This design was run with modified .lib files in place of the original ASAP7 PDK's. Gate delays, capacitances and power were changed (see the excerpt below), so these are not the results of the original ASAP7. The PDK's .lef, .gds and wire RC files are unchanged.

### src/rtl/apb_master_bridge.sv
// APB4 requester bridge: one outstanding command at a time, taken from a
// valid/ready request channel, run through SETUP/ACCESS with wait-state and
// timeout handling, and answered on a valid/ready response channel.
module apb_master_bridge #(
    parameter int DATA_WIDTH = 32,
    parameter int ADDR_WIDTH = 32,
    parameter int STRB_WIDTH = DATA_WIDTH / 8,
    parameter int TIMEOUT    = 16
) (
    input  logic                  PCLK,
    input  logic                  PRESET,
    // request channel
    input  logic                  cmd_valid,
    output logic                  cmd_ready,
    input  logic                  cmd_write,
    input  logic [ADDR_WIDTH-1:0] cmd_addr,
    input  logic [DATA_WIDTH-1:0] cmd_wdata,
    input  logic [STRB_WIDTH-1:0] cmd_strb,
    // response channel
    output logic                  rsp_valid,
    input  logic                  rsp_ready,
    output logic [DATA_WIDTH-1:0] rsp_rdata,
    output logic                  rsp_err,
    output logic                  rsp_timeout,
    // APB requester side
    output logic                  PSEL,
    output logic                  PENABLE,
    output logic                  PWRITE,
    output logic [ADDR_WIDTH-1:0] PADDR,
    output logic [DATA_WIDTH-1:0] PWDATA,
    output logic [STRB_WIDTH-1:0] PSTRB,
    input  logic [DATA_WIDTH-1:0] PRDATA,
    input  logic                  PREADY,
    input  logic                  PSLVERR
);

    // A zero TIMEOUT still needs a legal one-bit counter.
    localparam int CNT_W = (TIMEOUT > 0) ? $clog2(TIMEOUT + 1) : 1;
    localparam logic [CNT_W-1:0] LAST_WAIT = (TIMEOUT > 0) ? CNT_W'(TIMEOUT - 1) : '0;

    typedef enum logic [2:0] {
        IDLE   = 3'b001,
        SETUP  = 3'b010,
        ACCESS = 3'b100
    } state_t;

    state_t                  state, state_nxt;
    logic [CNT_W-1:0]        wait_cnt, wait_cnt_nxt;

    logic                    psel_nxt, penable_nxt, pwrite_nxt;
    logic [ADDR_WIDTH-1:0]   paddr_nxt;
    logic [DATA_WIDTH-1:0]   pwdata_nxt;
    logic [STRB_WIDTH-1:0]   pstrb_nxt;
    logic                    rsp_valid_nxt, rsp_err_nxt, rsp_timeout_nxt;
    logic [DATA_WIDTH-1:0]   rsp_rdata_nxt;

    logic                    accept;
    logic                    misaligned;
    logic                    timeout_hit;

    assign cmd_ready   = (state == IDLE) && (!rsp_valid || rsp_ready) && !PRESET;
    assign accept      = cmd_valid && cmd_ready;
    assign misaligned  = |cmd_addr[1:0];
    // Last permitted wait cycle of this ACCESS phase with PREADY still low.
    assign timeout_hit = (TIMEOUT > 0) && !PREADY && (wait_cnt == LAST_WAIT);

    // Next-state and next-output decode; everything holds unless changed.
    always_comb begin
        state_nxt       = state;
        wait_cnt_nxt    = wait_cnt;
        psel_nxt        = PSEL;
        penable_nxt     = PENABLE;
        pwrite_nxt      = PWRITE;
        paddr_nxt       = PADDR;
        pwdata_nxt      = PWDATA;
        pstrb_nxt       = PSTRB;
        rsp_valid_nxt   = rsp_valid && !rsp_ready;
        rsp_rdata_nxt   = rsp_rdata;
        rsp_err_nxt     = rsp_err;
        rsp_timeout_nxt = rsp_timeout;

        case (state)
            IDLE: begin
                if (accept) begin
                    if (misaligned) begin
                        // Rejected locally; the bus is never touched.
                        rsp_valid_nxt   = 1'b1;
                        rsp_rdata_nxt   = '0;
                        rsp_err_nxt     = 1'b1;
                        rsp_timeout_nxt = 1'b0;
                    end else begin
                        state_nxt    = SETUP;
                        wait_cnt_nxt = '0;
                        psel_nxt     = 1'b1;
                        penable_nxt  = 1'b0;
                        pwrite_nxt   = cmd_write;
                        paddr_nxt    = cmd_addr;
                        pwdata_nxt   = cmd_write ? cmd_wdata : '0;
                        pstrb_nxt    = cmd_write ? cmd_strb  : '0;
                    end
                end
            end
            SETUP: begin
                state_nxt   = ACCESS;
                penable_nxt = 1'b1;
            end
            ACCESS: begin
                if (PREADY) begin
                    state_nxt       = IDLE;
                    psel_nxt        = 1'b0;
                    penable_nxt     = 1'b0;
                    rsp_valid_nxt   = 1'b1;
                    rsp_rdata_nxt   = (PWRITE || PSLVERR) ? '0 : PRDATA;
                    rsp_err_nxt     = PSLVERR;
                    rsp_timeout_nxt = 1'b0;
                end else if (timeout_hit) begin
                    state_nxt       = IDLE;
                    psel_nxt        = 1'b0;
                    penable_nxt     = 1'b0;
                    rsp_valid_nxt   = 1'b1;
                    rsp_rdata_nxt   = '0;
                    rsp_err_nxt     = 1'b1;
                    rsp_timeout_nxt = 1'b1;
                end else if (TIMEOUT > 0) begin
                    wait_cnt_nxt = wait_cnt + CNT_W'(1);
                end
            end
            default: begin
                state_nxt   = IDLE;
                psel_nxt    = 1'b0;
                penable_nxt = 1'b0;
            end
        endcase
    end

    // State, wait counter and all registered outputs.
    always_ff @(posedge PCLK) begin
        if (PRESET) begin
            state       <= IDLE;
            wait_cnt    <= '0;
            PSEL        <= 1'b0;
            PENABLE     <= 1'b0;
            PWRITE      <= 1'b0;
            PADDR       <= '0;
            PWDATA      <= '0;
            PSTRB       <= '0;
            rsp_valid   <= 1'b0;
            rsp_rdata   <= '0;
            rsp_err     <= 1'b0;
            rsp_timeout <= 1'b0;
        end else begin
            state       <= state_nxt;
            wait_cnt    <= wait_cnt_nxt;
            PSEL        <= psel_nxt;
            PENABLE     <= penable_nxt;
            PWRITE      <= pwrite_nxt;
            PADDR       <= paddr_nxt;
            PWDATA      <= pwdata_nxt;
            PSTRB       <= pstrb_nxt;
            rsp_valid   <= rsp_valid_nxt;
            rsp_rdata   <= rsp_rdata_nxt;
            rsp_err     <= rsp_err_nxt;
            rsp_timeout <= rsp_timeout_nxt;
        end
    end

endmodule

### config.mk
export PLATFORM = asap7
export DESIGN_NAME = apb_master_bridge
export DESIGN_NICKNAME = d
export VERILOG_FILES = /design/src/rtl/apb_master_bridge.sv
export SDC_FILE = /design/constraint.sdc
export NUM_CORES = 1
export LEC_CHECK = 0
export BUFFER_PORTS_ARGS = -buffer_cell BUFx2_ASAP7_75t_R
export CAP_MARGIN = 10
export CORE_ASPECT_RATIO = 1.4
export CORE_MARGIN = 2
export CORE_UTILIZATION = 30
export CORNER = TC
export CTS_CLUSTER_SIZE = 10
export DETAILED_ROUTE_END_ITERATION = 8
export REMOVE_ABC_BUFFERS = 1
export SYNTH_ARGS = -nofsm -noshare
export SYNTH_HDL_FRONTEND = slang
export SYNTH_SLANG_ARGS = --single-unit
export TC_NLDM_LIB_FILES = /design/modified/asap7sc7p5t_AO_RVT_TT_nldm_211120.lib /design/modified/asap7sc7p5t_INVBUF_RVT_TT_nldm_220122.lib /design/modified/asap7sc7p5t_OA_RVT_TT_nldm_211120.lib /design/modified/asap7sc7p5t_SIMPLE_RVT_TT_nldm_211120.lib /design/modified/asap7sc7p5t_SEQ_RVT_TT_nldm_220123.lib
### constraint.sdc
# times in ps, capacitances in fF
create_clock -name PCLK -period 400 [get_ports PCLK]
set_clock_uncertainty 5 [all_clocks]
set_input_delay 0 -clock PCLK [delete_from_list [all_inputs] [get_ports PCLK]]
set_output_delay 0 -clock PCLK [all_outputs]
set_load 5 [all_outputs]
### asap7_excerpts/config.mk
# From asap7/config.mk (excerpt)
# The design's config.mk overrides what is set with ?=.
export DONT_USE_CELLS          = *x1p*_ASAP7* *xp*_ASAP7*
export DONT_USE_CELLS          += SDF* ICG*
export IO_PLACER_H             ?= M4
export IO_PLACER_V             ?= M5
export MIN_ROUTING_LAYER       ?= M2
export MIN_CLK_ROUTING_LAYER   ?= M4
export MAX_ROUTING_LAYER       ?= M7
### asap7_excerpts/tech.lef
# From asap7/lef/asap7_tech_1x_201209.lef (excerpt)
LAYER M1
  TYPE ROUTING ;
  DIRECTION VERTICAL ;
  PITCH 0.036 ;
  WIDTH 0.018 ;
END M1
LAYER M2
  TYPE ROUTING ;
  DIRECTION HORIZONTAL ;
  WIDTH 0.018 ;
  PITCH 0.045 0.036 ;
END M2
LAYER M3
  TYPE ROUTING ;
  DIRECTION VERTICAL ;
  PITCH 0.036 ;
  WIDTH 0.018 ;
END M3
LAYER M4
  TYPE ROUTING ;
  DIRECTION HORIZONTAL ;
  PITCH 0.048 ;
  WIDTH 0.024 ;
END M4
LAYER M5
  TYPE ROUTING ;
  DIRECTION VERTICAL ;
  PITCH 0.048 ;
  WIDTH 0.024 ;
END M5
LAYER M6
  TYPE ROUTING ;
  DIRECTION HORIZONTAL ;
  PITCH 0.064 ;
  WIDTH 0.032 ;
END M6
LAYER M7
  TYPE ROUTING ;
  DIRECTION VERTICAL ;
  PITCH 0.064 ;
  WIDTH 0.032 ;
  TYPE ROUTING ;
  DIRECTION VERTICAL ;
END M7
# From asap7/lef/asap7sc7p5t_28_R_1x_220121a.lef (excerpt)
SITE asap7sc7p5t
  CLASS CORE ;
  SIZE 0.054 BY 0.270 ;
END asap7sc7p5t
### asap7_excerpts/setRC.tcl
# From asap7/setRC.tcl (excerpt)
# kohm/um and fF/um, for estimates until the routed wires are extracted.
set_layer_rc -layer M2 -resistance 4.62311E-02 -capacitance 1.84542E-01
set_layer_rc -layer M3 -resistance 3.63251E-02 -capacitance 1.53955E-01
set_layer_rc -layer M4 -resistance 2.03083E-02 -capacitance 1.89434E-01
set_layer_rc -layer M5 -resistance 1.93005E-02 -capacitance 1.71593E-01
set_layer_rc -layer M6 -resistance 1.18619E-02 -capacitance 1.76146E-01
set_layer_rc -layer M7 -resistance 1.25311E-02 -capacitance 1.47030E-01
set_wire_rc -signal -resistance 3.23151E-02 -capacitance 1.73323E-01
set_wire_rc -clock -resistance 5.13971E-02 -capacitance 1.44549E-01
### asap7_excerpts/modified/cells.lib
/* modified .lib: these are not the original PDK's values */
/* Excerpt of the modified library that the flow read. It holds, for a selection of cell families,
   the type with the most instances after synthesis of run 1. It also covers part of the worst setup
   path after synthesis of run 1. Some of that path's arcs have their delay table, with only the
   index points near the path's slews and loads. Of an arc's conditions, only those that set its
   delay on the path are kept. The other tables are samples, cut to their first index points. Units
   and nominal conditions, the same in each file, are given once. Everything else is left out. */
/* /design/modified/asap7sc7p5t_AO_RVT_TT_nldm_211120.lib (modified) */
library (asap7sc7p5t_AO_RVT_TT_nldm_211120) {
  delay_model : table_lookup;
  capacitive_load_unit (1,ff);
  leakage_power_unit : "1pW";
  time_unit : "1ps";
  voltage_unit : "1V";
  nom_voltage : 0.7;
  lu_table_template (delay_template_7x7_x1) {
    variable_1 : input_net_transition;
    variable_2 : total_output_net_capacitance;
  }
  cell (AO32x1_ASAP7_75t_R) {
    area : 0.11664;
    leakage_power () {
      value : 114.19;
    }
    pin (Y) {
      direction : output;
      function : "(A1 * A2 * A3) + (B1 * B2)";
      max_capacitance : 46.08;
      timing () {
        related_pin : "B1";
        timing_sense : positive_unate;
        timing_type : combinational;
        when : "(A1 * A2 * !A3 * B2)";
        cell_rise (delay_template_7x7_x1) {
          index_1 ("20, 40");
          index_2 ("0.72, 1.44, 2.88");
          values ( \
            "39.0398, 44.6107, 54.1038", \
            "46.9692, 52.6509, 62.1934" \
          );
        }
      }
    }
    pin (A1) {
      direction : input;
      capacitance : 0.522495;
    }
    pin (A2) {
      direction : input;
      capacitance : 0.433547;
    }
    pin (A3) {
      direction : input;
      capacitance : 0.48394;
    }
    pin (B1) {
      direction : input;
      capacitance : 0.460773;
    }
    pin (B2) {
      direction : input;
      capacitance : 0.417178;
    }
  }
}
/* /design/modified/asap7sc7p5t_INVBUF_RVT_TT_nldm_220122.lib (modified) */
library (asap7sc7p5t_INVBUF_RVT_TT_nldm_211120) {
  lu_table_template (delay_template_7x7_x1) {
    variable_1 : input_net_transition;
    variable_2 : total_output_net_capacitance;
  }
  power_lut_template (power_template_7x7_x1) {
    variable_1 : input_transition_time;
    variable_2 : total_output_net_capacitance;
  }
  cell (BUFx2_ASAP7_75t_R) {
    area : 0.0729;
    leakage_power () {
      value : 130.969;
    }
    pin (Y) {
      direction : output;
      function : "A";
      max_capacitance : 92.16;
      timing () {
        related_pin : "A";
        timing_sense : positive_unate;
        timing_type : combinational;
        cell_rise (delay_template_7x7_x1) {
          index_1 ("20, 40");
          index_2 ("2.88, 5.76");
          values ( \
            "25.7702, 31.8505", \
            "31.3504, 37.4941" \
          );
        }
      }
    }
    pin (A) {
      direction : input;
      capacitance : 0.560993;
    }
  }
  cell (INVx1_ASAP7_75t_R) {
    area : 0.04374;
    leakage_power () {
      value : 24.5562;
    }
    pin (Y) {
      direction : output;
      function : "!A";
      max_capacitance : 46.08;
      internal_power () {
        related_pin : "A";
        rise_power (power_template_7x7_x1) {
          index_1 ("5, 10, 20");
          index_2 ("0.72, 1.44, 2.88");
          values ( \
            "0.0984766, 0.101053, 0.102794", \
            "0.094152, 0.0965828, 0.0973272", \
            "0.0926356, 0.0941722, 0.0972267" \
          );
        }
      }
    }
    pin (A) {
      direction : input;
      capacitance : 0.502142;
    }
  }
  cell (INVx3_ASAP7_75t_R) {
    area : 0.0729;
    pin (Y) {
      direction : output;
      function : "!A";
      max_capacitance : 92.16;
      timing () {
        related_pin : "A";
        timing_sense : negative_unate;
        timing_type : combinational;
        cell_rise (delay_template_7x7_x1) {
          index_1 ("20, 40, 80");
          index_2 ("2.88, 5.76");
          values ( \
            "17.6585, 23.9273", \
            "23.9155, 32.4862", \
            "32.3355, 44.1139" \
          );
        }
      }
    }
    pin (A) {
      direction : input;
      capacitance : 1.43116;
    }
  }
}
/* /design/modified/asap7sc7p5t_OA_RVT_TT_nldm_211120.lib (modified) */
library (asap7sc7p5t_OA_RVT_TT_nldm_211120) {
  lu_table_template (delay_template_7x7_x1) {
    variable_1 : input_net_transition;
    variable_2 : total_output_net_capacitance;
  }
  cell (OA21x2_ASAP7_75t_R) {
    area : 0.10206;
    leakage_power () {
      value : 170.709;
    }
    pin (Y) {
      direction : output;
      function : "(A1 * B) + (A2 * B)";
      max_capacitance : 92.16;
      timing () {
        related_pin : "A1";
        timing_sense : positive_unate;
        timing_type : combinational;
        cell_rise (delay_template_7x7_x1) {
          index_1 ("5, 10, 20");
          index_2 ("1.44, 2.88, 5.76");
          values ( \
            "25.0315, 29.4081, 37.0044", \
            "26.8364, 31.21, 38.7969", \
            "30.7648, 35.072, 42.6722" \
          );
        }
      }
    }
    pin (A1) {
      direction : input;
      capacitance : 0.587965;
    }
    pin (A2) {
      direction : input;
      capacitance : 0.619984;
    }
    pin (B) {
      direction : input;
      capacitance : 0.607013;
    }
  }
}
/* /design/modified/asap7sc7p5t_SIMPLE_RVT_TT_nldm_211120.lib (modified) */
library (asap7sc7p5t_SIMPLE_RVT_TT_nldm_211120) {
  lu_table_template (delay_template_7x7_x1) {
    variable_1 : input_net_transition;
    variable_2 : total_output_net_capacitance;
  }
  power_lut_template (power_template_7x7_x1) {
    variable_1 : input_transition_time;
    variable_2 : total_output_net_capacitance;
  }
  cell (AND3x1_ASAP7_75t_R) {
    area : 0.08748;
    leakage_power () {
      value : 77.5852;
    }
    pin (Y) {
      direction : output;
      function : "(A * B * C)";
      max_capacitance : 46.08;
      timing () {
        related_pin : "A";
        timing_sense : positive_unate;
        timing_type : combinational;
        cell_rise (delay_template_7x7_x1) {
          index_1 ("40, 80");
          index_2 ("1.44, 2.88, 5.76, 11.52");
          values ( \
            "46.9386, 55.7663, 71.7472, 102.596", \
            "55.8441, 64.7442, 81.0432, 112.3" \
          );
        }
      }
      timing () {
        related_pin : "C";
        timing_sense : positive_unate;
        timing_type : combinational;
        cell_rise (delay_template_7x7_x1) {
          index_1 ("10, 20, 40, 80");
          index_2 ("0.72, 1.44, 2.88, 5.76");
          values ( \
            "32.7839, 37.836, 46.5585, 62.5078", \
            "35.1483, 40.1872, 48.8886, 64.8294", \
            "39.0659, 44.2284, 53.0605, 69.0784", \
            "45.066, 50.3368, 59.3332, 75.6775" \
          );
        }
      }
      internal_power () {
        related_pin : "C";
        rise_power (power_template_7x7_x1) {
          index_1 ("5, 10");
          index_2 ("0.72, 1.44, 2.88");
          values ( \
            "0.0634589, 0.066227, 0.0692023", \
            "0.0613721, 0.0640134, 0.0670065" \
          );
        }
      }
    }
    pin (A) {
      direction : input;
      capacitance : 0.489497;
    }
    pin (B) {
      direction : input;
      capacitance : 0.459002;
    }
    pin (C) {
      direction : input;
      capacitance : 0.458401;
    }
  }
  cell (NAND2x1_ASAP7_75t_R) {
    area : 0.08748;
    leakage_power () {
      value : 58.3907;
    }
    pin (Y) {
      direction : output;
      function : "(!A) + (!B)";
      max_capacitance : 46.08;
      timing () {
        related_pin : "A";
        timing_sense : negative_unate;
        timing_type : combinational;
        cell_rise (delay_template_7x7_x1) {
          index_1 ("5, 10, 20");
          index_2 ("0.72, 1.44, 2.88");
          values ( \
            "12.4525, 16.0096, 22.9474", \
            "14.511, 18.1848, 25.0994", \
            "18.9008, 22.5054, 29.5057" \
          );
        }
      }
    }
    pin (A) {
      direction : input;
      capacitance : 0.802048;
    }
    pin (B) {
      direction : input;
      capacitance : 0.802168;
    }
  }
  cell (NOR2x1_ASAP7_75t_R) {
    area : 0.08748;
    leakage_power () {
      value : 59.9058;
    }
    pin (Y) {
      direction : output;
      function : "(!A * !B)";
      max_capacitance : 46.08;
      timing () {
        related_pin : "A";
        timing_sense : negative_unate;
        timing_type : combinational;
        cell_rise (delay_template_7x7_x1) {
          index_1 ("5, 10");
          index_2 ("0.72, 1.44");
          values ( \
            "10.4457, 13.6034", \
            "12.138, 15.3206" \
          );
        }
      }
    }
    pin (A) {
      direction : input;
      capacitance : 0.941278;
    }
    pin (B) {
      direction : input;
      capacitance : 0.956149;
    }
  }
  cell (OR2x2_ASAP7_75t_R) {
    area : 0.08748;
    leakage_power () {
      value : 99.1228;
    }
    pin (Y) {
      direction : output;
      function : "(A) + (B)";
      max_capacitance : 92.16;
      timing () {
        related_pin : "A";
        timing_sense : positive_unate;
        timing_type : combinational;
        cell_rise (delay_template_7x7_x1) {
          index_1 ("5, 10");
          index_2 ("1.44, 2.88");
          values ( \
            "25.0447, 29.6115", \
            "27.4327, 32.021" \
          );
        }
      }
    }
    pin (A) {
      direction : input;
      capacitance : 0.496583;
    }
    pin (B) {
      direction : input;
      capacitance : 0.510349;
    }
  }
  cell (XOR2x2_ASAP7_75t_R) {
    area : 0.16038;
    leakage_power () {
      value : 134.005;
    }
    pin (Y) {
      direction : output;
      function : "(A * !B) + (!A * B)";
      max_capacitance : 92.16;
      timing () {
        related_pin : "A";
        timing_sense : positive_unate;
        timing_type : combinational;
        when : "!B";
        cell_rise (delay_template_7x7_x1) {
          index_1 ("5, 10, 20");
          index_2 ("1.44, 2.88, 5.76");
          values ( \
            "36.5078, 42.6993, 53.3106", \
            "38.4196, 44.6069, 55.218", \
            "41.9645, 48.123, 58.6971" \
          );
        }
      }
    }
    pin (A) {
      direction : input;
      capacitance : 0.699836;
    }
    pin (B) {
      direction : input;
      capacitance : 0.738744;
    }
  }
}
/* /design/modified/asap7sc7p5t_SEQ_RVT_TT_nldm_220123.lib (modified) */
library (asap7sc7p5t_SEQ_RVT_TT_nldm_220123) {
  lu_table_template (delay_template_7x7) {
    variable_1 : input_net_transition;
    variable_2 : total_output_net_capacitance;
  }
  power_lut_template (passive_power_template_7x1) {
    variable_1 : input_transition_time;
  }
  cell (DFFHQNx1_ASAP7_75t_R) {
    area : 0.2916;
    leakage_power () {
      value : 172.303;
    }
    pin (QN) {
      direction : output;
      function : "IQN";
      max_capacitance : 46.08;
      timing () {
        related_pin : "CLK";
        timing_sense : non_unate;
        timing_type : rising_edge;
        cell_fall (delay_template_7x7) {
          index_1 ("5, 10, 20");
          index_2 ("2.88, 5.76, 11.52");
          values ( \
            "70.7339, 85.6454, 110.403", \
            "72.8197, 87.7318, 112.484", \
            "76.7452, 91.6609, 116.421" \
          );
        }
      }
    }
    pin (CLK) {
      direction : input;
      capacitance : 0.337063;
      internal_power () {
        when : "(!D * !QN)";
        fall_power (passive_power_template_7x1) {
          index_1 ("5, 10");
          values ( \
            "0.390209, 0.387875" \
          );
        }
      }
    }
    pin (D) {
      direction : input;
      capacitance : 0.396764;
    }
    ff (IQN,IQNN) {
      clocked_on : "CLK";
      next_state : "!D";
    }
  }
}
The following results are with the modified .lib, not the original.
### Yosys cells after proc, flatten, opt, wreduce, memory -nomap -nowiden

Cells that the tools add are included.

| storage, ports and cells | value |
|---|---|
| flip-flop bits (word level) | 114 |
| input port bits | 107 |

| operators by class | value |
|---|---|
| $add $sub $neg | 1 |
| equal/unequal tests | 10 |
| muxes and demuxes | 40 |
| bitwise logic cells | 2 |
| reductions and logical operators | 18 |

Operators by type and width:

| operator | number |
|---|---|
| $mux 32 | 6 |
| $pmux 32 s2 | 1 |
| $mux 5 | 4 |
| $mux 1 | 17 |
| $mux 3 | 4 |
| $ne 2x2->1 const B | 5 |
| $pmux 5 s2 | 1 |
| $pmux 3 s3 | 1 |
| $reduce_and 4->1 | 2 |
| $pmux 1 s2 | 3 |
| $pmux 1 s3 | 2 |
| $reduce_and 3->1 | 2 |
| $add 5x1->5 const B | 1 |
| $eq 5x4->1 const B | 1 |
| $logic_and 1x1->1 | 5 |
| $reduce_and 5->1 | 1 |
| $logic_not 1->1 | 4 |
| $mux 4 | 1 |
| $eq 3x1->1 const B | 1 |
| $eq 3x2->1 const B | 1 |
| $eq 3x3->1 const B | 1 |
| $ne 3x3->1 const B | 1 |
| $logic_or 1x1->1 | 2 |
| $not 1->1 | 2 |
| other kinds (2) | 2 |

### Depth between registers and ports, before layout

Gate-level depths: netlist of run 1.

| depth | value |
|---|---|
| word-level depth | 7 |
| gate-level depth with buffers | 8 |
| gate-level depth less buffers | 6 |

### Worst setup path before layout of run 1

OpenSTA, ideal clock, no wires.

| timing path | value |
|---|---|
| path kind | register to register |
| start point | reg state[2] |
| end point | reg rsp_rdata[0] |
| library setup time | 25.3 ps |
| data arrival time | 342.5 ps |
| setup slack | 27.2 ps |
| stages on the path, launching flop included | 7 |
| path buffers | 1 |
| cells stage by stage | DFFHQNx1 > INVx3 > AND3x1 > AND3x1 > AND3x1 > BUFx2 > AO32x1 |

| on the way | value |
|---|---|
| longest elaborated chain between the ends | 6 |

Ends and longest elaborated chain:

| element | line | text |
|---|---|---|
| start: declaration | 47 | `state_t state, state_nxt;` |
| start signal: assignment | 152 | `state <= state_nxt;` |
| $eq 3x1->1 | 61, 82 |  |
| $logic_and 1x1->1 (2 in a row) | 61 | `assign cmd_ready = (state == IDLE) && (!rsp_valid \|\| rsp_ready) && !PRESET;` |
| $logic_and 1x1->1 | 62 | `assign accept = cmd_valid && cmd_ready;` |
| $ne 2x2->1 (no source line) | -- |  |
| $reduce_and 4->1 (no source line) | -- |  |
| end signal: assignment | 161 | `rsp_rdata <= rsp_rdata_nxt;` |
| end: declaration | 22 | `output logic [DATA_WIDTH-1:0] rsp_rdata,` |

Several ways; a longest one is shown, not always the timed one.
A chain may end at the register's enable or synchronous reset.

### Worst setup path after layout of run 1

| timing path | value |
|---|---|
| start point | reg state[2] |
| end point | reg rsp_rdata[13] |

Same word-level chain as after synthesis.

### Use of the excerpt's cells after synthesis of run 1

Instances and area:

| library cell | number | total area (um^2) |
|---|---|---|
| INVx1 | 116 | 5.074 |
| DFFHQNx1 | 113 | 32.951 |
| AND3x1 | 46 | 4.024 |
| OA21x2 | 39 | 3.980 |
| AO32x1 | 33 | 3.849 |
| OR2x2 | 32 | 2.799 |
| BUFx2 | 28 | 2.041 |
| NAND2x1 | 4 | 0.350 |
| NOR2x1 | 2 | 0.175 |
| INVx3 | 2 | 0.146 |
| XOR2x2 | 1 | 0.160 |
| types not in the excerpt (17) | 102 | 10.775 |
| total | 518 | 66.324 |

### Worst setup path after synthesis of run 1, arc by arc

OpenSTA, ideal clock, no wires.

| start of the path | value |
|---|---|
| path kind | register to register |
| launch clock arrival | 0.0 ps |

Arc by arc:

| library cell | timing arc | transitions | slew at the input (ps) | output load (fF) | arc delay (ps) |
|---|---|---|---|---|---|
| DFFHQNx1 | CLK->QN | rise->fall | 0.0 | 4.59 | 77.5 |
| INVx3 | A->Y | fall->rise | 54.9 | 5.49 | 35.9 |
| AND3x1 | A->Y | rise->rise | 41.4 | 3.91 | 61.8 |
| AND3x1 | C->Y | rise->rise | 54.1 | 1.36 | 45.8 |
| AND3x1 | C->Y | rise->rise | 25.5 | 2.60 | 48.4 |
| BUFx2 | A->Y | rise->rise | 38.7 | 4.61 | 34.7 |
| AO32x1 | B1->Y | rise->rise | 24.8 | 0.40 | 38.4 |

| at the end point | value |
|---|---|
| data arrival time | 342.5 ps |
| required time | 369.7 ps |
| setup slack | 27.2 ps |

The following results are with the modified .lib, not the original.
==> results of run 1 <==
tightest hold or removal path: stages:
cell and delay, ps:
BUFx2 15, BUFx2 21, NAND2x1 25, AOI21x1 17, AO32x1 29
sequential cells by signal, summed over array words and instances (netlist names):
register,cells
PWRITE,1
PSTRB,4
PSEL,1
rsp_rdata,32
PADDR,32
rsp_timeout,1
rsp_valid,1
wait_cnt,5
state,3
PWDATA,32
rsp_err,1
per-stage QoR:
stage	util	TNS (ps)	hold WS, ps
2_1_floorplan	-	-10723	-10.6
3_3_place_gp	0.388	0	24.4
3_5_place_dp	0.388	0	24.6
4_1_cts	0.471	0	-46.4
5_1_grt	0.518	0	0.697
6_report	0.518	0	4.34
cell families (layout without fill, tap and decap cells):
logic type / Yosys count / count (layout) / synth area share
buffers and inverters: 155 / 682 / 0.122
AOI/OAI and AO/OA: 115 / 116 / 0.195
DFF: 113 / 113 / 0.497
xor gates and xnor gates: 1 / 1 / 0.00242
and+or+nand+nor: 134 / 134 / 0.184
repair_timing:
action	4_1_cts	5_1_grt
hold endpoints to repair	109	81
hold buffers	175	136
endpoints found under the setup margin	0	3
layout by cell type, fill, tap and decap left out, drive strengths merged:
cell    count
OA21       39
OR3         8
OR5         1
AO221       1
AND5        1
XOR2        1
BUF       557
NAND3       1
AO21        2
AOI21       6
AND3       46
NAND2       4
OA22        2
AOI211      1
NOR2        2
OR4         1
DFFHQN    113
OA211      31
AND2       37
AND4        1
OR2        32
AO22        1
AO32       33
INV       125
layer usage:
metal / vias up / global-route usage
M1: 2724 / -
M4: 114 / 0.0419
M2: 3352 / 0.133
M7: - / 0
M5: 2 / 0.0328
M6: 0 / 0
M3: 540 / 0.123
where the power goes:
part / switching (W) / internal, W / total (W)
sequential: 0.00000232 / 0.000236 / 0.000238
clock: 0.000122 / 0.000223 / 0.000346
combinational: 0.0000511 / 0.0000546 / 0.000106
total: 0.000176 / 0.000514 / 0.000690
area by class of cell:
type                       count  area share
clock buffer                  26      0.0427
clock inverter                 6     0.00353
inverter                     119      0.0475
multi-input combinational    251       0.228
sequential                   113       0.295
tap                          128      0.0334
timing repair buffer         531       0.350
worst min-delay path by stage:
| stage | startpoint | endpoint | slack, ps | depth (start not counted) |
|---|---|---|---|---|
| 2_1_floorplan | PRESET | rsp_valid | -11 | 1 |
| 5_1_grt | cmd_valid | rsp_timeout | 0.7 | 5 |
| 3_5_place_dp | PRDATA[19] | rsp_rdata[19] | 25 | 2 |
| 4_1_cts | cmd_wdata[5] | PWDATA[5] | -46 | 3 |
| 6_report | cmd_valid | rsp_timeout | 4 | 5 |
| 3_3_place_gp | PRDATA[6] | rsp_rdata[6] | 24 | 2 |
==> out/metrics.yaml, run 1 <==
final_cell_count_no_fill: 1174
dp_hpwl_mm: 1.35
first_iter_violations: 153
wl_m3_mm: 1.00
status: "finished, final reports clean"
hold_violations: 0
power_density_mw_per_mm2: 6180
period_share: 0.944
final.fill_count: 998
r2r-end: "rsp_rdata[13]"
register_area_um2: 33.0
grt_max_degree: 106
crit_chain: "INVx3, AND3x1, AND3x1, AND3x1, BUFx3, AO32x1, BUFx2"
grt_pass1_wl_mm: 3.05
dpl.cell_count: 830
vias_per_cell: 5.73
multi_input_area_um2: 25.4
num_antenna_cells: 0
coreArea_um2: 216
synth_cells: 518
crit_family: "simple AND/OR/NAND/NOR gates"
cts_setup_buffers: 0
drt-total-wl_mm: 2.21
first_pass_iters: 6
drv_slew: 0
rsz0062_at_grt: "false"
setup_ws_ps: 22.4
cts.sinks: 113
final_nets: 1140
syn_to_final_growth_pct: 68.4
cts_buffers: 17
routedWlPerCell_um: 1.88
yosysMostFrequentCell: "INVx1"
worstSetupStartpoint: "state[2]"
ys_ff_latch: 113
grt_pass1_vias: 5702
via_count: 6732
max_stage_delay_ps: 85
gr-total-overflow: 0
cts_root_buf: "BUFx4"
start_util: 0.308
r2r_slack_ps: 22
crit_fanout: 32
crit_buf_inv: 3
total_power_w: 0.000690
yosys_warnings: 1
synth_flop_cell: "DFFHQNx1"
yosys-top-cells-area: "DFFHQNx1 (50%), INVx1 (7.7%), AND3x1 (6.1%), OA21x2 (6.0%), AO32x1 (5.8%)"
wl_m4_um: 291
maxSlewHeadroom: 0.474
wl_m2_um: 789
fp.dieH_um: 21.6
fin_area_um2: 112
vdd_drop_max_uv: 2040
syn_avg_cell_area_um2: 0.128
htree_levels: 4
critPathCapture: "rsp_rdata[13]"
critical_path.most_common_cell: "AND3x1"
synthArstFlopShare: 0
hp-class: "in2reg"
synth_top_cell_area_share: 0.497
netlist_top_cells_count: "INVx1 (116), DFFHQNx1 (113), AND3x1 (46)"
required_ps: 463
r2r_cells: 7
synth_area_um2: 66.3
io_buffers: 213
ys_types: 28
io_pins: 214
rows: 64
clock_latency_ps: 83
routabilityCongestion: 0.545
fp.dieW_um: 16.6
path_class: "reg2reg"
startpoint_type: "flop"
route.detailed.drc: 0
drive_gt1_frac: 0.676
antenna_left: 0
worstMarginPinSlew_ps: 168
placed_area_um2: 83.7
clockBufferDepth: 2
crit-reg2reg-launch: "state[2]"
fin_crit_ps: 378
max_freq_mhz: 2650
cts_tree: "built"
die_area_um2: 358
p_leak_nw: 102
cap_violations: 0
cp-end-kind: "flop"
setup_violations: 0
yosysTopAreaCell: "DFFHQNx1"
pre_cts_ws_ps: 39.0
ys_seq_area_frac: 0.497
clk_pin_slew_ps: 13
cp.arrival_ps: 440
slowest_stage: "DFFHQNx1"
ctsResizeCount: 0
grt_usage: 0.0669
crit_cells: 7
(Power assumes the default switching activity.)
==> run 2: changes to the inputs <==
--- a/config.mk
+++ b/config.mk
@@ -7,12 +7,15 @@
 export LEC_CHECK = 0
 export BUFFER_PORTS_ARGS = -buffer_cell BUFx2_ASAP7_75t_R
 export CAP_MARGIN = 10
+export CELL_PAD_IN_SITES_DETAIL_PLACEMENT = 1
+export CELL_PAD_IN_SITES_GLOBAL_PLACEMENT = 1
 export CORE_ASPECT_RATIO = 1.4
 export CORE_MARGIN = 2
 export CORE_UTILIZATION = 30
 export CORNER = TC
 export CTS_CLUSTER_SIZE = 10
 export DETAILED_ROUTE_END_ITERATION = 8
+export PLACE_DENSITY_LB_ADDON = 0.1
 export REMOVE_ABC_BUFFERS = 1
 export SYNTH_ARGS = -nofsm -noshare
 export SYNTH_HDL_FRONTEND = slang
The following results are with the modified .lib, not the original.
==> out/metrics.yaml, run 2 (synthesis results as in run 1) <==
tns_ps: 0
utilization: 0.518
grt_pass1_vias: 6196
period_share: 0.990
hold_depth: 6
start_util: 0.308
ctsResizeCount: 0
fp.dieH_um: 21.6
wl_m2_um: 914
cts.sinks: 113
io_pins: 214
dpl.cell_count: 829
top_regs: "PADDR x32, PWDATA x32, rsp_rdata x32"
power_density_mw_per_mm2: 6280
vias_per_cell: 5.83
wl_m4_um: 313
final_cell_count_no_fill: 1173
drive_gt1_frac: 0.678
r2r-end: "PADDR[30]"
crit_fanout: 72
status: "finished, final reports clean"
hp-class: "in2reg"
io_buffers: 213
htree_levels: 4
first_pass_iters: 4
first_iter_violations: 181
grt_usage: 0.0749
rows: 64
clk_pin_slew_ps: 13
cts_root_buf: "BUFx4"
path_class: "reg2reg"
register_area_um2: 33.0
cts_buffers: 17
antenna_left: 0
fin_crit_ps: 396
num_antenna_cells: 0
r2r_slack_ps: 4
required_ps: 467
cp-end-kind: "flop"
drv_slew: 0
grt_max_degree: 106
final_nets: 1139
pre_cts_ws_ps: 38.2
max_freq_mhz: 2520
syn_to_final_growth_pct: 68.5
crit-reg2reg-launch: "state[0]"
dp_hpwl_mm: 1.49
multi_input_area_um2: 25.4
routabilityCongestion: 0.552
layout_common_cells: "BUFx2 (524), INVx1 (117), DFFHQNx1 (113)"
cts_tree: "built"
cp.arrival_ps: 463
r2r_cells: 6
grt_pass1_wl_mm: 3.37
setup_ws_ps: 3.89
die_area_um2: 358
drt-total-wl_mm: 2.55
hold_violations: 0
min_from: "PREADY"
final.fill_count: 1682
startpoint_type: "flop"
total_power_w: 0.000702
setup_violations: 0
clockBufferDepth: 2
layout_commonest_cell: "BUFx2"
via_count: 6842
coreArea_um2: 216
fp.dieW_um: 16.6
route.detailed.drc: 0
maxSlewHeadroom: 0.151
p_leak_nw: 102
vdd_drop_max_uv: 2250
gr-total-overflow: 0
routedWlPerCell_um: 2.17
worstMarginPinSlew_ps: 272
wl_m3_mm: 1.20
cap_violations: 0
holdPathEnd: "rsp_timeout"
clock_latency_ps: 84
[run 2: changes by cell type in the layout (fill, tap and decap cells not counted)]
cell / before / now
INVx1: 119 / 117
BUFx4f: 2 / 3
INVx4: 4 / 3
BUFx10: 20 / 21
BUFx6f: 5 / 3
BUFx5: 3 / 5
[run 2: how the worst max path moves through the flow]
| stage | endpoint | start | slack (ps) | cells past startpoint |
|---|---|---|---|---|
| floorplan | wait_cnt[1] | PRESET | -153 | 6 |
| global placement | rsp_rdata[27] | state[0] | 45 | 5 |
| detailed placement | rsp_rdata[26] | state[0] | 38 | 5 |
| CTS | rsp_rdata[17] | state[0] | 15 | 6 |
| global route | PADDR[30] | state[0] | -2 | 6 |
| finish | PADDR[30] | state[0] | 4 | 6 |
[run 2: routing by layer]
| layer | up-vias | part of all wire | global-route usage |
|---|---|---|---|
| M2 | 3589 | 0.36 | 0.147 |
| M5 | 0 | 0.048 | 0.0334 |
| M7 | - | 0 | 0 |
| M4 | 102 | 0.12 | 0.0502 |
| M6 | 0 | 0 | 0 |
| M3 | 429 | 0.47 | 0.138 |
| M1 | 2722 | - | - |
[run 2: power breakdown]
| group | total [W] | switching (W) | internal (W) |
|---|---|---|---|
| logic | 0.000107 | 0.0000522 | 0.0000546 |
| registers | 0.000238 | 0.00000240 | 0.000236 |
| clock network | 0.000357 | 0.000121 | 0.000236 |
| total | 0.000702 | 0.000175 | 0.000526 |
[run 2: final cells by class]
type	count	share of cell area
clock buffer	29	0.0458
timing repair buffer	530	0.349
inverter	119	0.0475
tap	128	0.0334
sequential	113	0.295
multi-input combinational	251	0.227
clock inverter	3	0.00196
[run 2: metrics by stage]
stage	hold slack [ps]	instance area [um^2]
6_report	3.38	112
5_1_grt	1.41	112
4_1_cts	-46.7	102
3_5_place_dp	24.7	83.6
3_3_place_gp	24.4	83.6
2_1_floorplan	-10.6	63.5
[run 2: critical path: stages, from the launching register on]
cell and delay, ps:
DFFHQNx1 71, INVx1 34, AND5x2 65, NAND3x2 21, BUFx6f 31, OR2x2 66, OA211x2 44
[run 2: repair_timing]
item	in CTS	in global routing
setup buffers	0	0
hold endpoints to repair	109	79
hold buffers	175	136
setup endpoints to repair	0	12
==> run 3: changes to the inputs <==
--- a/config.mk
+++ b/config.mk
@@ -9,7 +9,7 @@
 export CAP_MARGIN = 10
 export CELL_PAD_IN_SITES_DETAIL_PLACEMENT = 1
 export CELL_PAD_IN_SITES_GLOBAL_PLACEMENT = 1
-export CORE_ASPECT_RATIO = 1.4
+export CORE_ASPECT_RATIO = 1.1
 export CORE_MARGIN = 2
 export CORE_UTILIZATION = 30
 export CORNER = TC
The following results are with the modified .lib, not the original.
==> out/metrics.yaml, run 3 (synthesis results as in run 1) <==
grt_pass1_vias: 6241
cts_setup_buffers: 0
crit_chain: "INVx3, AND3x1, AND3x1, AND3x1, BUFx6f, AO32x1, BUFx2"
p_leak_nw: 103
cap_violations: 0
clockBufferDepth: 2
fin_crit_ps: 391
crit-reg2reg-launch: "state[2]"
startpoint_type: "flop"
drt-total-wl_mm: 2.49
max_freq_mhz: 2560
syn_to_final_growth_pct: 68.3
fp.dieH_um: 19.6
clkPwrFrac: 0.502
hp-class: "in2reg"
dp_hpwl_mm: 1.45
internal_power_w: 0.000519
clock_latency_ps: 84
cts_tree: "built"
grt_usage: 0.0741
via_count: 6863
io_pins: 214
first_iter_violations: 94
routedWlPerCell_um: 2.14
first_pass_iters: 4
max_stage_delay_ps: 88
cp.arrival_ps: 455
worstMarginPinSlew_ps: 207
maxSlewHeadroom: 0.353
grt_pass1_wl_mm: 3.35
slowest_stage: "DFFHQNx2"
worstSetupStartpoint: "state[2]"
critical_path.most_common_cell: "AND3x1"
gr-total-overflow: 0
crit_cells: 7
grt_max_degree: 106
start_util: 0.306
drv_slew: 0
cts_root_buf: "BUFx4"
layout_common_cells: "BUFx2 (528), INVx1 (116), DFFHQNx1 (112)"
drive_gt1_frac: 0.681
combinationalPowerShare: 0.154
coreArea_um2: 217
vias_per_cell: 5.90
vdd_drop_max_uv: 2420
required_ps: 464
route.detailed.drc: 0
r2r_slack_ps: 9
setup_violations: 0
power_density_mw_per_mm2: 6230
crit_fanout: 32
antenna_left: 0
io_buffers: 213
rows: 57
crit_buf_inv: 3
p_switching_w: 0.000176
status: "finished, final reports clean"
setup_ws_ps: 8.65
fp.dieW_um: 18.2
cts_buffers: 17
period_share: 0.978
top_regs: "PADDR x32, PWDATA x32, rsp_rdata x32"
switching_share: 0.253
r2r-end: "rsp_rdata[18]"
critPathCapture: "rsp_rdata[18]"
clk_pin_slew_ps: 13
r2r_cells: 7
path_class: "reg2reg"
die_area_um2: 356
layout_commonest_cell: "BUFx2"
utilization: 0.515
cp-end-kind: "flop"
seqPwrFrac: 0.343
htree_levels: 4
routabilityCongestion: 0.526
crit_family: "simple AND/OR/NAND/NOR gates"
final_nets: 1144
num_antenna_cells: 0
cts.sinks: 113
final.fill_count: 1680
hold_violations: 0
pre_cts_ws_ps: 34.0
## run 3: what timing repair did
item / in CTS / in global routing
hold buffers: 171 / 144
resized for setup: 0 / 2
hold endpoints to repair: 110 / 80
endpoints found under the setup margin: 0 / 34
## run 3: worst min-delay path, cell delays in order
cell and delay [ps]:
BUFx2 15, INVx1 9, AND3x1 34, BUFx2 21, AOI211x1 12, BUFx2 19
## run 3: worst min-delay path by stage
stage	from	to	cells past startpoint
global route	cmd_addr[3]	PADDR[3]	5
CTS	cmd_wdata[31]	PWDATA[31]	3
global placement	PRDATA[0]	rsp_rdata[0]	2
floorplan	PRESET	rsp_valid	1
detailed placement	PRDATA[5]	rsp_rdata[5]	2
finish	PSLVERR	rsp_err	6
## run 3: power groups by stage
stage / Sequential, W / Clock [W] / Combinational, W
finish: 0.000239 / 0.000349 / 0.000107
global route: 0.000238 / 0.000368 / 0.000112
CTS: 0.000238 / 0.000355 / 0.0000849
detailed placement: 0.000245 / 0 / 0.0000659
global placement: 0.000245 / 0 / 0.0000653
floorplan: 0.000244 / 0 / 0.0000342
## run 3: area by class of cell
type                    count  area, um^2  share of cell area
repair buffers            535        39.4               0.353
flip-flops and latches    113        33.0               0.295
multi-input cells         251        25.4               0.228
inverters                 119        5.32              0.0477
clock buffers              28        5.00              0.0448
well taps                 114        3.32              0.0298
clock inverters             3       0.219             0.00196
## run 3: per-stage QoR
stage | instance area, um^2 | TNS [ps] | hold WS, ps | total power (W) | std cells
6_report | 112 | 0 | 6.73 | 0.000695 | 1163
5_1_grt | 112 | -0.156 | 2.75 | 0.000719 | 1163
4_1_cts | 101 | 0 | -45.2 | 0.000679 | 1018
3_5_place_dp | 83.3 | 0 | 24.7 | 0.000311 | 816
3_3_place_gp | 83.3 | 0 | 24.4 | 0.000310 | 816
2_1_floorplan | 63.5 | -10723 | -10.6 | 0.000279 | 482
## run 3: routing by layer
layer | up-vias | track usage | wire (um)
M1 | 2731 | - | -
M2 | 3599 | 0.153 | 911
M3 | 439 | 0.130 | 1120
M4 | 94 | 0.0558 | 354
M5 | 0 | 0.0302 | 102
M6 | 0 | 0 | 0
M7 | - | 0 | 0
